### config.mk
export PLATFORM = ihp-sg13g2
export DESIGN_NAME = lsu_subword_rmw
export DESIGN_NICKNAME = d
export VERILOG_FILES = /design/src/rtl/lsu_subword_rmw.sv
export SDC_FILE = /design/constraint.sdc
export NUM_CORES = 1
export LEC_CHECK = 0
export BUFFER_PORTS_ARGS = -buffer_cell sg13g2_buf_4
export CORE_ASPECT_RATIO = 1.1
export CORE_MARGIN = 35
export CORE_UTILIZATION = 49
export DETAILED_ROUTE_END_ITERATION = 16
export PLACE_DENSITY = 0.79
export SKIP_LAST_GASP = 1
export SLEW_MARGIN = 40
export SYNTH_ARGS = -nofsm -noshare
export SYNTH_HDL_FRONTEND = slang
export SYNTH_SLANG_ARGS = --single-unit
export TNS_END_PERCENT = 20
### constraint.sdc
create_clock -name clk -period 1.05 [get_ports clk]
set_input_delay 0.21 -clock clk [delete_from_list [all_inputs] [get_ports clk]]
set_output_delay 0.21 -clock clk [all_outputs]
set_load 0.005 [all_outputs]
### src/rtl/lsu_subword_rmw.sv
// rtl/lsu_subword_rmw.sv - load/store unit with sub-word read-modify-write for a word-only data memory
// Optional feature: define LSU_MISALIGN_EXC_EN to report misaligned halfword/word accesses as errors.
module lsu_subword_rmw #(
    parameter int ADDR_WIDTH = 6
) (
    input  logic                  clk,
    input  logic                  rst,
    input  logic                  req_valid,
    output logic                  req_ready,
    input  logic                  req_we,
    input  logic [2:0]            req_funct3,
    input  logic [31:0]           req_addr,
    input  logic [31:0]           req_wdata,
    output logic                  resp_valid,
    output logic [31:0]           resp_rdata,
    output logic                  resp_err,
    output logic                  mem_read,
    output logic                  mem_write,
    output logic [ADDR_WIDTH-1:0] mem_addr,
    output logic [31:0]           mem_wdata,
    input  logic [31:0]           mem_rdata
);

    localparam logic [2:0] S_IDLE   = 3'd0;
    localparam logic [2:0] S_LD     = 3'd1;
    localparam logic [2:0] S_ST     = 3'd2;
    localparam logic [2:0] S_RMW_RD = 3'd3;
    localparam logic [2:0] S_RMW_WR = 3'd4;

    localparam logic [2:0] F3_B  = 3'b000;
    localparam logic [2:0] F3_H  = 3'b001;
    localparam logic [2:0] F3_W  = 3'b010;
    localparam logic [2:0] F3_BU = 3'b100;
    localparam logic [2:0] F3_HU = 3'b101;

    logic [2:0]            state;
    logic [2:0]            cap_funct3;
    logic [ADDR_WIDTH+1:0] cap_addr;
    logic [31:0]           cap_wdata;
    logic [31:0]           merge_q;

    logic                  req_illegal;
    logic                  req_misaligned;
    logic                  req_err;
    logic [31:0]           load_fmt;
    logic [31:0]           merge_word;

    // Only the word-address bits reach the memory; upper address bits wrap.
    logic unused_addr_bits;
    assign unused_addr_bits = ^req_addr[31:ADDR_WIDTH+2];

    assign req_ready = (state == S_IDLE) && !rst;

    always_comb begin
        req_illegal = 1'b0;
        if (req_we) begin
            req_illegal = !(req_funct3 == F3_B || req_funct3 == F3_H || req_funct3 == F3_W);
        end else begin
            req_illegal = !(req_funct3 == F3_B  || req_funct3 == F3_H || req_funct3 == F3_W ||
                            req_funct3 == F3_BU || req_funct3 == F3_HU);
        end
    end

    always_comb begin
        req_misaligned = 1'b0;
`ifdef LSU_MISALIGN_EXC_EN
        if (req_funct3[1:0] == 2'b01) begin
            req_misaligned = req_addr[0];
        end else if (req_funct3[1:0] == 2'b10) begin
            req_misaligned = |req_addr[1:0];
        end
`endif
    end

    assign req_err = req_illegal || req_misaligned;

    // Lane selection ignores the low address bits a halfword/word access does not use,
    // which is what silently aligns misaligned accesses when they are not reported.
    always_comb begin
        logic [7:0]  lane_b;
        logic [15:0] lane_h;
        lane_b   = mem_rdata[{cap_addr[1:0], 3'b000} +: 8];
        lane_h   = cap_addr[1] ? mem_rdata[31:16] : mem_rdata[15:0];
        load_fmt = 32'd0;
        case (cap_funct3)
            F3_B:    load_fmt = {{24{lane_b[7]}}, lane_b};
            F3_H:    load_fmt = {{16{lane_h[15]}}, lane_h};
            F3_W:    load_fmt = mem_rdata;
            F3_BU:   load_fmt = {24'd0, lane_b};
            F3_HU:   load_fmt = {16'd0, lane_h};
            default: load_fmt = 32'd0;
        endcase
    end

    always_comb begin
        merge_word = merge_q;
        if (cap_funct3 == F3_B) begin
            merge_word[{cap_addr[1:0], 3'b000} +: 8] = cap_wdata[7:0];
        end else if (cap_addr[1]) begin
            merge_word[31:16] = cap_wdata[15:0];
        end else begin
            merge_word[15:0] = cap_wdata[15:0];
        end
    end

    // Reset gating keeps an interrupted RMW from committing a write in the reset cycle.
    assign mem_read  = !rst && (state == S_LD || state == S_RMW_RD);
    assign mem_write = !rst && (state == S_ST || state == S_RMW_WR);
    assign mem_addr  = cap_addr[ADDR_WIDTH+1:2];

    always_comb begin
        mem_wdata = 32'd0;
        if (mem_write) begin
            mem_wdata = (state == S_ST) ? cap_wdata : merge_word;
        end
    end

    always_ff @(posedge clk) begin
        if (rst) begin
            state      <= S_IDLE;
            cap_funct3 <= 3'd0;
            cap_addr   <= '0;
            cap_wdata  <= 32'd0;
            merge_q    <= 32'd0;
            resp_valid <= 1'b0;
            resp_err   <= 1'b0;
            resp_rdata <= 32'd0;
        end else begin
            resp_valid <= 1'b0;
            resp_err   <= 1'b0;
            resp_rdata <= 32'd0;
            case (state)
                S_IDLE: begin
                    if (req_valid) begin
                        cap_funct3 <= req_funct3;
                        cap_addr   <= req_addr[ADDR_WIDTH+1:0];
                        cap_wdata  <= req_wdata;
                        if (req_err) begin
                            resp_valid <= 1'b1;
                            resp_err   <= 1'b1;
                        end else if (!req_we) begin
                            state <= S_LD;
                        end else if (req_funct3 == F3_W) begin
                            state <= S_ST;
                        end else begin
                            state <= S_RMW_RD;
                        end
                    end
                end
                S_LD: begin
                    resp_valid <= 1'b1;
                    resp_rdata <= load_fmt;
                    state      <= S_IDLE;
                end
                S_ST: begin
                    resp_valid <= 1'b1;
                    state      <= S_IDLE;
                end
                S_RMW_RD: begin
                    merge_q <= mem_rdata;
                    state   <= S_RMW_WR;
                end
                S_RMW_WR: begin
                    resp_valid <= 1'b1;
                    state      <= S_IDLE;
                end
                default: state <= S_IDLE;
            endcase
        end
    end

endmodule

* Word level (Yosys, flattened, before mapping)
Cells that the tools add are included.
Word-level totals: flip-flop bits (word level) 112, input bits 103, output and inout bits 75, word-level logic and storage cells 65
Cells by class: $add $sub $neg 1, eq/ne operators 14, shift operators 3, muxes and demuxes 17, bitwise gates (word level) 2, reductions and logical operators 20
Operators by type and width (count):
- case mux 32 bit (5 select lines) | 1
- two-way mux 32 bit | 3
- two-way mux 16 bit | 3
- bitwise mux 32 bit | 1
- variable shift 8 x 7 -> 32 bit (first input constant) | 1
- indexed part select 32 x 6 -> 8 bit | 1
- indexed part select 8 x 7 -> 32 bit | 1
- equality test 3 bit (second input constant) | 5
- equality test 3 x 2 -> 1 bit (second input constant) | 4
- equality test 3 x 1 -> 1 bit (second input constant) | 3
- zero test 3 bit | 3
- negator 5 -> 7 bit | 1
- logical OR 1 bit | 6
- two-way mux 3 bit | 2
- case mux 3 bit (2 select lines) | 1
- two-way mux 1 bit | 4
- inequality test 2 bit (second input constant) | 2
- AND reduction 2 bit | 2
- OR reduction 2 bit | 2
- logical AND 1 bit | 3
- zero test 1 bit | 3
- OR reduction 3 bit | 1
- two-way mux 2 bit | 1
- NOT 1 bit | 2
- case mux 1 bit (2 select lines) | 1

* Logic depth before layout (Yosys ltp)
Gate-level depths: netlist of run 1.
depth after elaboration 10, gate-level depth with buffers 8

* Worst setup path before layout of run 1
OpenSTA, ideal clock, no wires.
path kind reg2out, start register cap_funct3[1], end output port mem_wdata[14], arrival time 866 ps, required time 840 ps, setup slack -26 ps, cell stages (with the launch flop) 8, buffers on the path 3, path through dfrbpq_1 > buf_16 > nor3_2 > buf_8 > and3_1 > buf_8 > a22oi_1 > o21ai_1
On the way: longest elaborated chain between the ends 4
RTL lines:
- start, declared | line 37 | logic [2:0] cap_funct3;
- start signal, assigned | line 135 | cap_funct3 <= req_funct3;
- zero test 3 bit | line 97 | if (cap_funct3 == F3_B) begin
- two-way mux 32 bit | line 97
- two-way mux 32 bit | line 114 | mem_wdata = (state == S_ST) ? cap_wdata : merge_word;
- two-way mux 32 bit | line 113 | if (mem_write) begin
- end, declared | line 20 | output logic [31:0] mem_wdata,
No other way between the ends.

* Final worst setup path of run 1
start register state[1], end output port mem_wdata[0]
On the way: longest elaborated chain between the ends 4
RTL lines:
- start, declared | line 36 | logic [2:0] state;
- start signal, assigned | line 120 | state <= S_IDLE;
- start signal, assigned | line 142 | state <= S_LD;
- start signal, assigned | line 144 | state <= S_ST;
- equality test 3 x 2 -> 1 bit or equality test 3 bit (tied branches) | line 108, 114
- logical OR 1 bit | line 108 | assign mem_write = !rst && (state == S_ST || state == S_RMW_WR);
- logical AND 1 bit | line 108
- two-way mux 32 bit (*) | line 113
Every way passes the cells marked *; elsewhere a longest branch is shown, timed or not.

==> results of run 1 <==
-- tightest hold or removal path: stages --
cell and delay (ns):
buf_4 0.06, nand2_1 0.03, a21oi_1 0.05
-- power by group through the flow --
stage | Combinational, µW | Clock [µW] | Sequential, µW
final | 1050 | 3670 | 6010
after global routing | 1140 | 3870 | 6020
after CTS | 995 | 3720 | 6010
after detailed placement | 948 | 0 | 6060
after global placement | 928 | 0 | 6050
after floorplan | 557 | 0 | 6030
-- layout by cell type, fill, tap and decap left out, types with 5 or more instances in the layout --
cell type,n
nand2b_1,9
buf_16,16
mux2_1,11
buf_4,165
nor3_1,5
tiehi,112
nor2_1,5
nand2_1,190
buf_8,28
a22oi_1,31
nand2_2,15
inv_1,13
dfrbpq_1,107
o21ai_1,38
nand3_1,8
buf_1,88
a21oi_1,121
a21oi_2,26
buf_2,21
dfrbpq_2,5
-- logic make-up (layout without fill, tap and decap cells) --
family          count (synthesis)  in the layout  synth area share
compound gates                218            218             0.195
other cells                     1            112          0.000671
flops                         112            112             0.507
mux                            11             11            0.0184
xor+xnor                        1              1           0.00134
buf+inv                        78            334            0.0926
simple gates                  254            254             0.185
-- cells in the mapped netlist, types with 2 or more instances --
cell type  count  area [µm²]
a21o_1         2        25.4
a21oi_1      135        1220
a21oi_2       12         174
a22oi_1       31         336
and2_1         4        36.3
and3_1         2        25.4
buf_1         14         102
buf_2         18         163
buf_4         11         160
buf_8         18         425
dfrbpq_1     112        5490
inv_1         13        70.8
mux2_1        11         200
nand2_1      200        1450
nand2_2        5        54.4
nand2b_1       9        81.6
nand3_1        8        72.6
nor2_1         6        43.5
nor2_2         3        32.7
nor3_1         5        45.4
nor3_2         4        65.3
o21ai_1       38         345
or2_1          3        27.2
or3_1          2        25.4
-- flip-flops by register name, summed over array words and instances (netlist names) --
register    count
cap_addr        8
cap_funct3      3
cap_wdata      32
merge_q        32
resp_err        1
resp_rdata     32
resp_valid      1
state           3
-- metrics by stage --
step	worst slack [ns]	instance area (µm²)	cells	setup TNS (ns)
3_5_place_dp	-0.185	14200	997	-10.77
3_3_place_gp	-0.186	14200	995	-8.20
4_1_cts	-0.487	15300	1035	-19.30
6_report	-0.503	15500	1042	-21.60
5_1_grt	-0.563	15500	1042	-29.63
2_1_floorplan	-0.0198	11600	786	-0.0996
-- layout make-up --
type | instances | area, µm²
Fill cell | 986 | 5940
Sequential cell | 112 | 5500
Multi-Input combinational cell | 484 | 4440
Timing Repair Buffer | 286 | 3750
Clock buffer | 32 | 858
Tie cell | 112 | 813
Inverter | 16 | 107
-- metal layers --
layer   wire length [µm]  vias up  share of wire
Metal5                28        -        0.00097
Metal4              1200        7          0.042
Metal2             14900     2636           0.52
Metal1                 -     2977              -
Metal3             12600      171           0.44
-- repair_timing --
action,CTS,global route
pin swaps,30,14
resized for setup,30,20
setup buffers,6,7
setup endpoints to repair,97,140
-- final timing paths --
kind | to | slack [ns] | from | depth (start not counted)
max | mem_wdata[0] | -0.50 | state[1]$_SDFFE_PP0P_ | 9
min | cap_wdata[12]$_SDFFE_PP0P_ | 0.08 | req_wdata[12] | 3
max reg2reg | resp_rdata[0]$_SDFF_PP0_ | -0.23 | cap_funct3[0]$_SDFFE_PP0P_ | 7
min reg2reg | cap_addr[6]$_SDFFE_PP0P_ | 0.30 | cap_addr[6]$_SDFFE_PP0P_ | 2
==> impl_metrics.csv, run 1 <==
group,metric,value,unit
status,status,"finished, violations left",
status,violations,"max-fanout violations, negative setup slack",
critical_path,path_class,"flop to output port",
critical_path,crit_family,"buffers and inverters",
place,globalplace.congestion,0.552,
timing,drv_fanout,1,
detailed_routing,wl,28700,µm
timing,skew,0.00302,ns
timing,setup_ws,-0.503,ns
power,intPower,8910,µW
timing,fmax,644,MHz
yosys,synthFlopType,"dfrbpq_1",
power,p_per_area,694,nW/µm²
global_routing,grt_first_pass_wirelength,42400,µm
yosys,ys_ff_latch,112,
power,p_comb_frac,0.098,
critical_path,crit_arrival,1.34,ns
detailed_routing,vias,5791,
yosys,synth_area,10800,µm²
clock_network,cts_buffers,17,
floorplanning,n_tap_cell,0,
clock_network,cts_sinks,112,
power,power,10700,µW
layout,diodes,0,
power,vdd_drop_max,25.3,mV
detailed_routing,first_pass_iters,5,
floorplanning,die_h,226,µm
critical_path,path_buf_inv,5,
layout,drive_gt1_frac,0.278,
power,switching_power,1820,µW
power,leakage,0.493,µW
clock_network,holdBufCountCts,0,
critical_path,worstSetupStartpointType,"flop",
timing,relSlewSlack,0.911,
detailed_routing,wl_per_cell,27.6,µm
yosys,postSynthAreaPerCell,16.0,µm²
critical_path,critPathSlowestCell,"dfrbpq_2",
critical_path,critical_path.max_stage_delay,0.19,ns
timing,tightestPinTransition,0.223,ns
global_routing,grt_max_degree,17,
global_routing,antenna_found_initial,0,
timing,rsz0062_at_grt,"yes",
critical_path,cp_cell_sequence,"buf_1, buf_4, and2_1, buf_1, nor2_2, buf_8, nand2_1, a21oi_1, buf_4",
clock_network,path_clk_slew,0.03,ns
layout,area_delta_synth_final,43.0,%
layout,nets,1132,
floorplanning,initial_core_util,0.505,
critical_path,endpoint_kind,"output port",
clock_network,ctsLongestPathBuffers,2,
yosys,netlist_instances,675,
global_routing,grt_usage,0.0789,
global_routing,busiest_layer,"Metal2",
power,p_seq_frac,0.560,
global_routing,gr-total-overflow,0,
timing,setup_viol,97,
global_routing,grt_use_metal4,0.00225,
critical_path,crit_required,0.84,ns
yosys,ys_warn_count,1,
power,clock_power_share,0.342,
floorplanning,die_w,212,µm
detailed_routing,antenna_left,0,
place,place_hpwl,23600,µm
power,p_sw_frac,0.170,
critical_path,critPathMaxFanout,7,
timing,hold_viol,0,
place,port_buffers,153,
floorplanning,core-area,21400,µm²
global_routing,grt_use_metal2,0.198,
run,cap_violations,0,
hold_path,worstHoldPathType,"primary input to flop",
global_routing,grt_pass1_vias,5839,
floorplanning,ios,178,
detailed_routing,routed_via_density,5.56,
yosys,synth_seq_area_share,0.507,
timing,hold_ws,0.0803,ns
yosys,synth.distinct_cells,33,
floorplanning,dieArea,47800,µm²
timing,maxSlewViolCount,0,
global_routing,use_metal3,0.123,
clock_network,cts-htree-levels,4,
layout,postLayoutCoreUtil,0.723,
clock_network,tritoncts,"built",
clock_network,clk_latency,0.30,ns
timing,post-route-period-util,1.48,
detailed_routing,drtIter0Drc,386,
floorplanning,rows,40,
clock_network,cts_root_buffer,"buf_8",
timing,period_minus_slack,1.55,ns
detailed_routing,drc,0,
No activity file was read; power rests on OpenSTA's default activity.
==> run 2: changes to the inputs <==
--- a/config.mk
+++ b/config.mk
@@ -6,11 +6,13 @@
 export NUM_CORES = 1
 export LEC_CHECK = 0
 export BUFFER_PORTS_ARGS = -buffer_cell sg13g2_buf_4
+export CELL_PAD_IN_SITES_DETAIL_PLACEMENT = 1
+export CELL_PAD_IN_SITES_GLOBAL_PLACEMENT = 1
 export CORE_ASPECT_RATIO = 1.1
 export CORE_MARGIN = 35
-export CORE_UTILIZATION = 49
+export CORE_UTILIZATION = 38
 export DETAILED_ROUTE_END_ITERATION = 16
-export PLACE_DENSITY = 0.79
+export PLACE_DENSITY_LB_ADDON = 0.1
 export SKIP_LAST_GASP = 1
 export SLEW_MARGIN = 40
 export SYNTH_ARGS = -nofsm -noshare
==> run 2 against run 1 <==
Compared with the run above: register-to-register slack improved by 0.07 ns; clock power rose by 1%; final area shrank 1.6%; count of clock-buffer cells in the layout did not move; largest cell class unchanged; core utilization decreased by 18 points; combinational power barely moved; worst setup slack got worse by 0.0073 ns; the flow still finishes with violations (max-fanout violations, negative setup slack).
==> impl_metrics.csv, run 2 (synthesis gave the netlist of run 1 again) <==
group,metric,value,unit
global_routing,grt_max_degree,17,
critical_path,critPathSlowestCell,"dfrbpq_2",
critical_path,crit_required,0.84,ns
global_routing,antenna_found_initial,0,
global_routing,grt_first_pass_wirelength,46800,µm
detailed_routing,top_layer,"Metal4",
global_routing,grt_pass1_vias,6190,
timing,setup_ws,-0.510,ns
place,place_hpwl,27100,µm
detailed_routing,wl_metal3,13500,µm
layout,nets,1114,
layout,largestRegisters,"cap_wdata: 32 flops, merge_q: 32 flops, resp_rdata: 32 flops",
run,cap_violations,0,
floorplanning,die_h,247,µm
timing,rsz0062_at_grt,"yes",
critical_path,endpoint_kind,"output port",
clock_network,cts_sinks,112,
detailed_routing,wl_metal4,950,µm
power,p_per_area,706,nW/µm²
floorplanning,die_w,231,µm
timing,post-route-period-util,1.49,
hold_path,worstHoldPathType,"primary input to flop",
timing,fmax,641,MHz
timing,drv_fanout,1,
clock_network,cts-htree-levels,4,
timing,tightestPinTransition,0.251,ns
timing,hold_viol,0,
floorplanning,dieArea,57000,µm²
detailed_routing,routed_via_density,5.59,
clock_network,tritoncts,"built",
place,placed_area,14100,µm²
status,violations,"max-fanout violations, negative setup slack",
detailed_routing,wl,31700,µm
status,status,"finished, violations left",
detailed_routing,vias,5720,
timing,period_minus_slack,1.56,ns
clock_network,ctsLongestPathBuffers,2,
critical_path,cp_cell_sequence,"nor3_2, buf_8, buf_16, nand3_1, o21ai_1, a22oi_1, a21oi_1, buf_4",
detailed_routing,wl_per_cell,31.0,µm
clock_network,clk_latency,0.31,ns
layout,area_delta_synth_final,40.7,%
layout,diodes,0,
floorplanning,n_tap_cell,0,
critical_path,critPathMaxFanout,8,
layout,final_area,15200,µm²
detailed_routing,drtIter0Drc,325,
critical_path,critical_path.max_stage_delay,0.19,ns
floorplanning,rows,46,
timing,maxSlewViolCount,0,
timing,setup_viol,141,
layout,drive_gt1_frac,0.276,
global_routing,grt_usage,0.0735,
detailed_routing,antenna_left,0,
layout,final_cells,1024,
critical_path,path_class,"flop to output port",
timing,skew,0.00735,ns
clock_network,path_clk_slew,0.03,ns
critical_path,crit_arrival,1.35,ns
floorplanning,initial_core_util,0.387,
clock_network,cts_buffers,17,
detailed_routing,drc,0,
power,leakage,0.807,µW
timing,relSlewSlack,0.900,
critical_path,worstSetupStartpointType,"flop",
detailed_routing,first_pass_iters,5,
floorplanning,core-area,28000,µm²
floorplanning,ios,178,
clock_network,cts_root_buffer,"buf_8",
place,port_buffers,153,
place,globalplace.congestion,0.549,
global_routing,gr-total-overflow,0,
place,place_inst,985,
power,vdd_drop_max,17.5,mV
layout,layout_commonest_cell,"nand2_1",
layout,mostFrequentLayoutCells,"187 x nand2_1, 163 x buf_4, 124 x a21oi_1",
detailed_routing,metal2_length,17300,µm
## run 2: worst paths after layout
| check | start | endpoint | slack, ns | depth (start not counted) |
|---|---|---|---|---|
| setup / recovery | cap_funct3[0]$_SDFFE_PP0P_ | mem_wdata[25] | -0.51 | 8 |
| hold / removal | req_addr[3] | cap_addr[3]$_SDFFE_PP0P_ | 0.07 | 3 |
| setup reg to reg | cap_addr[0]$_SDFFE_PP0P_ | resp_rdata[3]$_SDFF_PP0_ | -0.16 | 6 |
| hold reg to reg | cap_wdata[16]$_SDFFE_PP0P_ | cap_wdata[16]$_SDFFE_PP0P_ | 0.30 | 2 |
## run 2: layer usage
metal	GRT usage	vias up
Metal2	0.187	2665
Metal1	-	2942
Metal4	0.00209	0
Metal3	0.113	113
Metal5	0	-
## run 2: area by class of cell
class,count,area [µm²]
Fill cell,1892,12700
Sequential cell,112,5500
Multi-Input combinational cell,484,4430
Timing Repair Buffer,268,3520
Clock buffer,32,858
Tie cell,112,813
Inverter,16,107
## run 2: through the flow
| stage | setup slack [ns] | util | TNS [ns] | hold slack (ns) | power [µW] |
|---|---|---|---|---|---|
| floorplan | -0.0198 | - | -0.0996 | 0.276 | 6590 |
| global placement | -0.145 | 0.504 | -9.86 | 0.290 | 6990 |
| detailed placement | -0.215 | 0.504 | -13.84 | 0.294 | 7020 |
| CTS | -0.502 | 0.542 | -23.34 | 0.0485 | 10800 |
| global route | -0.621 | 0.545 | -35.19 | 0.0512 | 11100 |
| finish | -0.510 | 0.545 | -22.80 | 0.0740 | 10700 |
## run 2: timing repair
action / 4_1_cts / 5_1_grt
resized for setup: 27 / 12
setup endpoints to repair: 141 / 145
setup buffers: 4 / 3
pin swaps: 26 / 12
hold buffers: 0 / 0
## run 2: critical path, delay by kind of cell (launching register included)
kind,cells,cell delay [ns]
buf+inv,3,0.32
compound gates,3,0.27
simple gates,2,0.26
flops,1,0.19
## run 2: report_power, final
| part | switching (µW) | internal, µW |
|---|---|---|
| combinational | 531 | 487 |
| sequential | 68.6 | 5940 |
| clock | 1270 | 2440 |
==> run 3: changes to the inputs <==
--- a/config.mk
+++ b/config.mk
@@ -9,10 +9,11 @@
 export CELL_PAD_IN_SITES_DETAIL_PLACEMENT = 1
 export CELL_PAD_IN_SITES_GLOBAL_PLACEMENT = 1
 export CORE_ASPECT_RATIO = 1.1
-export CORE_MARGIN = 35
 export CORE_UTILIZATION = 38
 export DETAILED_ROUTE_END_ITERATION = 16
 export PLACE_DENSITY_LB_ADDON = 0.1
+export RECOVER_POWER = 50
+export SKIP_CTS_REPAIR_TIMING = 1
 export SKIP_LAST_GASP = 1
 export SLEW_MARGIN = 40
 export SYNTH_ARGS = -nofsm -noshare
==> run 3 against run 2 <==
Compared with the run above: the flow still finishes with violations (max-fanout violations, negative setup slack); maximum frequency shrank 0.31%; sequential power hardly changed; count of clock-buffer cells in the layout unchanged; worst setup slack got worse by 0.0048 ns; core utilization is 1.3 points higher; cell count is 2.4% higher; critical path depth is the same; flip-flop and latch count did not move; non-clock buffer count rose by 25; first-iteration DRC count shrank 15%; final area up 2.0%; worst hold slack improved by 0.0047 ns; largest power group unchanged.
==> impl_metrics.csv, run 3 (synthesis gave the netlist of run 1 again) <==
group,metric,value,unit
status,status,"finished, violations left",
status,violations,"max-fanout violations, negative setup slack",
detailed_routing,wl,29100,µm
critical_path,crit_arrival,1.36,ns
critical_path,path_buf_inv,4,
timing,maxSlewViolCount,0,
layout,mostFrequentLayoutCells,"192 x nand2_1, 141 x buf_4, 119 x a21oi_1",
critical_path,worstSetupStartpointType,"flop",
timing,setup_viol,142,
clock_network,cts-htree-levels,4,
critical_path,crit_end,"mem_wdata[29]",
timing,fin_setup_tns,-25.50,ns
power,vdd_drop_max,23.6,mV
place,globalplace.congestion,0.569,
clock_network,clk_latency,0.30,ns
layout,drive_gt1_frac,0.264,
critical_path,path_class,"flop to output port",
floorplanning,dieArea,41500,µm²
layout,regArea,5490,µm²
power,p_seq_frac,0.555,
place,preCtsSetupSlack,-0.246,ns
global_routing,grt_usage,0.0944,
floorplanning,die_w,196,µm
floorplanning,n_tap_cell,0,
global_routing,gr-total-overflow,0,
layout,area_delta_synth_final,43.6,%
clock_network,cts_sinks,112,
timing,relSlewSlack,0.913,
critical_path,r2r_cells,9,
clock_network,cts_root_buffer,"buf_8",
detailed_routing,first_pass_iters,4,
place,placed_area,14400,µm²
layout,layout_commonest_cell,"nand2_1",
layout,largestRegisters,"cap_wdata: 32 flops, merge_q: 32 flops, resp_rdata: 32 flops",
run,cap_violations,0,
detailed_routing,antenna_left,0,
global_routing,antenna_found_initial,0,
layout,final_area,15500,µm²
power,switching_power,1870,µW
power,p_sw_frac,0.173,
critical_path,reg2reg_slack,-0.17,ns
critical_path,rr_endpoint,"cap_wdata[5]$_SDFFE_PP0P_",
detailed_routing,drtIter0Drc,275,
critical_path,crit_start,"cap_funct3[1]$_SDFFE_PP0P_",
floorplanning,ios,178,
timing,drv_fanout,1,
floorplanning,rows,46,
layout,nets,1139,
critical_path,critical_path.max_stage_delay,0.19,ns
timing,hold_viol,0,
critical_path,cp_cell_sequence,"nor3_2, buf_8, buf_1, buf_2, o21ai_1, a22oi_1, a21oi_2, buf_4",
timing,fmax,639,MHz
layout,multi_input_area,4450,µm²
power,clock_power_share,0.344,
global_routing,grt_first_pass_wirelength,43800,µm
power,power,10800,µW
timing,hold_ws,0.0787,ns
floorplanning,initial_core_util,0.388,
global_routing,grt_max_degree,17,
critical_path,critPathSlowestCell,"dfrbpq_2",
timing,rsz0062_at_grt,"yes",
clock_network,cts_buffers,17,
detailed_routing,drc,0,
place,port_buffers,153,
floorplanning,die_h,212,µm
global_routing,grt_pass1_vias,6149,
detailed_routing,routed_via_density,5.46,
critical_path,critPathMaxFanout,6,
power,p_comb_frac,0.101,
layout,fillCellCount,1896,
place,place_hpwl,24800,µm
critical_path,cp.depth,8,
detailed_routing,vias,5727,
power,p_per_area,694,nW/µm²
detailed_routing,wl_per_cell,27.8,µm
clock_network,tritoncts,"built",
critical_path,crit_required,0.84,ns
timing,period_minus_slack,1.57,ns
power,leakage,0.775,µW
timing,tightestPinTransition,0.217,ns
power,intPower,8920,µW
timing,post-route-period-util,1.49,
critical_path,endpoint_kind,"output port",
timing,skew,0.00379,ns
floorplanning,core-area,27900,µm²
timing,setup_ws,-0.515,ns
layout,diodes,0,
hold_path,worstHoldPathType,"primary input to flop",
clock_network,path_clk_slew,0.03,ns
critical_path,crit_family,"buffers and inverters",
critical_path,r2r_start,"state[1]$_SDFFE_PP0P_",
clock_network,ctsLongestPathBuffers,2,
-- run 3: cell count changes in the layout (fill, tap and decap cells not counted), sizes merged --
cell / change
buf: +5
dlygate4sd2: +20
-- run 3: power by group through the flow --
stage,Clock (µW),Sequential (µW),Combinational (µW)
finish,3710,5990,1090
global route,3920,6000,1190
CTS,3780,5990,1030
detailed placement,0,6050,1020
global placement,0,6040,989
floorplan,0,6030,557
-- run 3: metrics by stage --
step	utilization	cells
floorplan	-	786
global placement	0.515	1009
detailed placement	0.515	1009
CTS	0.546	1041
global route	0.557	1049
finish	0.557	1049
-- run 3: layout make-up --
class | count | share of cell area
repair buffers | 293 | 0.246
inverters | 16 | 0.00689
clock buffers | 32 | 0.0552
multi-input cells | 484 | 0.286
flip-flops and latches | 112 | 0.353
tie cells | 112 | 0.0523
-- run 3: worst min path at each step --
stage / cells after the start / slack [ns] / from / to
floorplan: 2 / 0.28 / cap_addr[2]$_SDFFE_PP0P_ / cap_addr[2]$_SDFFE_PP0P_
global placement: 2 / 0.29 / cap_wdata[23]$_SDFFE_PP0P_ / cap_wdata[23]$_SDFFE_PP0P_
detailed placement: 2 / 0.29 / cap_wdata[22]$_SDFFE_PP0P_ / cap_wdata[22]$_SDFFE_PP0P_
CTS: 3 / 0.05 / mem_rdata[6] / resp_rdata[6]$_SDFF_PP0_
global route: 3 / 0.06 / req_addr[7] / cap_addr[7]$_SDFFE_PP0P_
finish: 3 / 0.08 / req_wdata[13] / cap_wdata[13]$_SDFFE_PP0P_
-- run 3: tightest hold or removal path: stages --
cell and delay [ns]:
buf_4 0.06, nand2_1 0.03, a21oi_1 0.05
-- run 3: per-layer routing --
layer / wire, µm / track usage / part of all wire
Metal5: 0 / 0 / 0
Metal4: 1450 / 0.00798 / 0.050
Metal3: 12600 / 0.144 / 0.43
Metal2: 15000 / 0.238 / 0.52
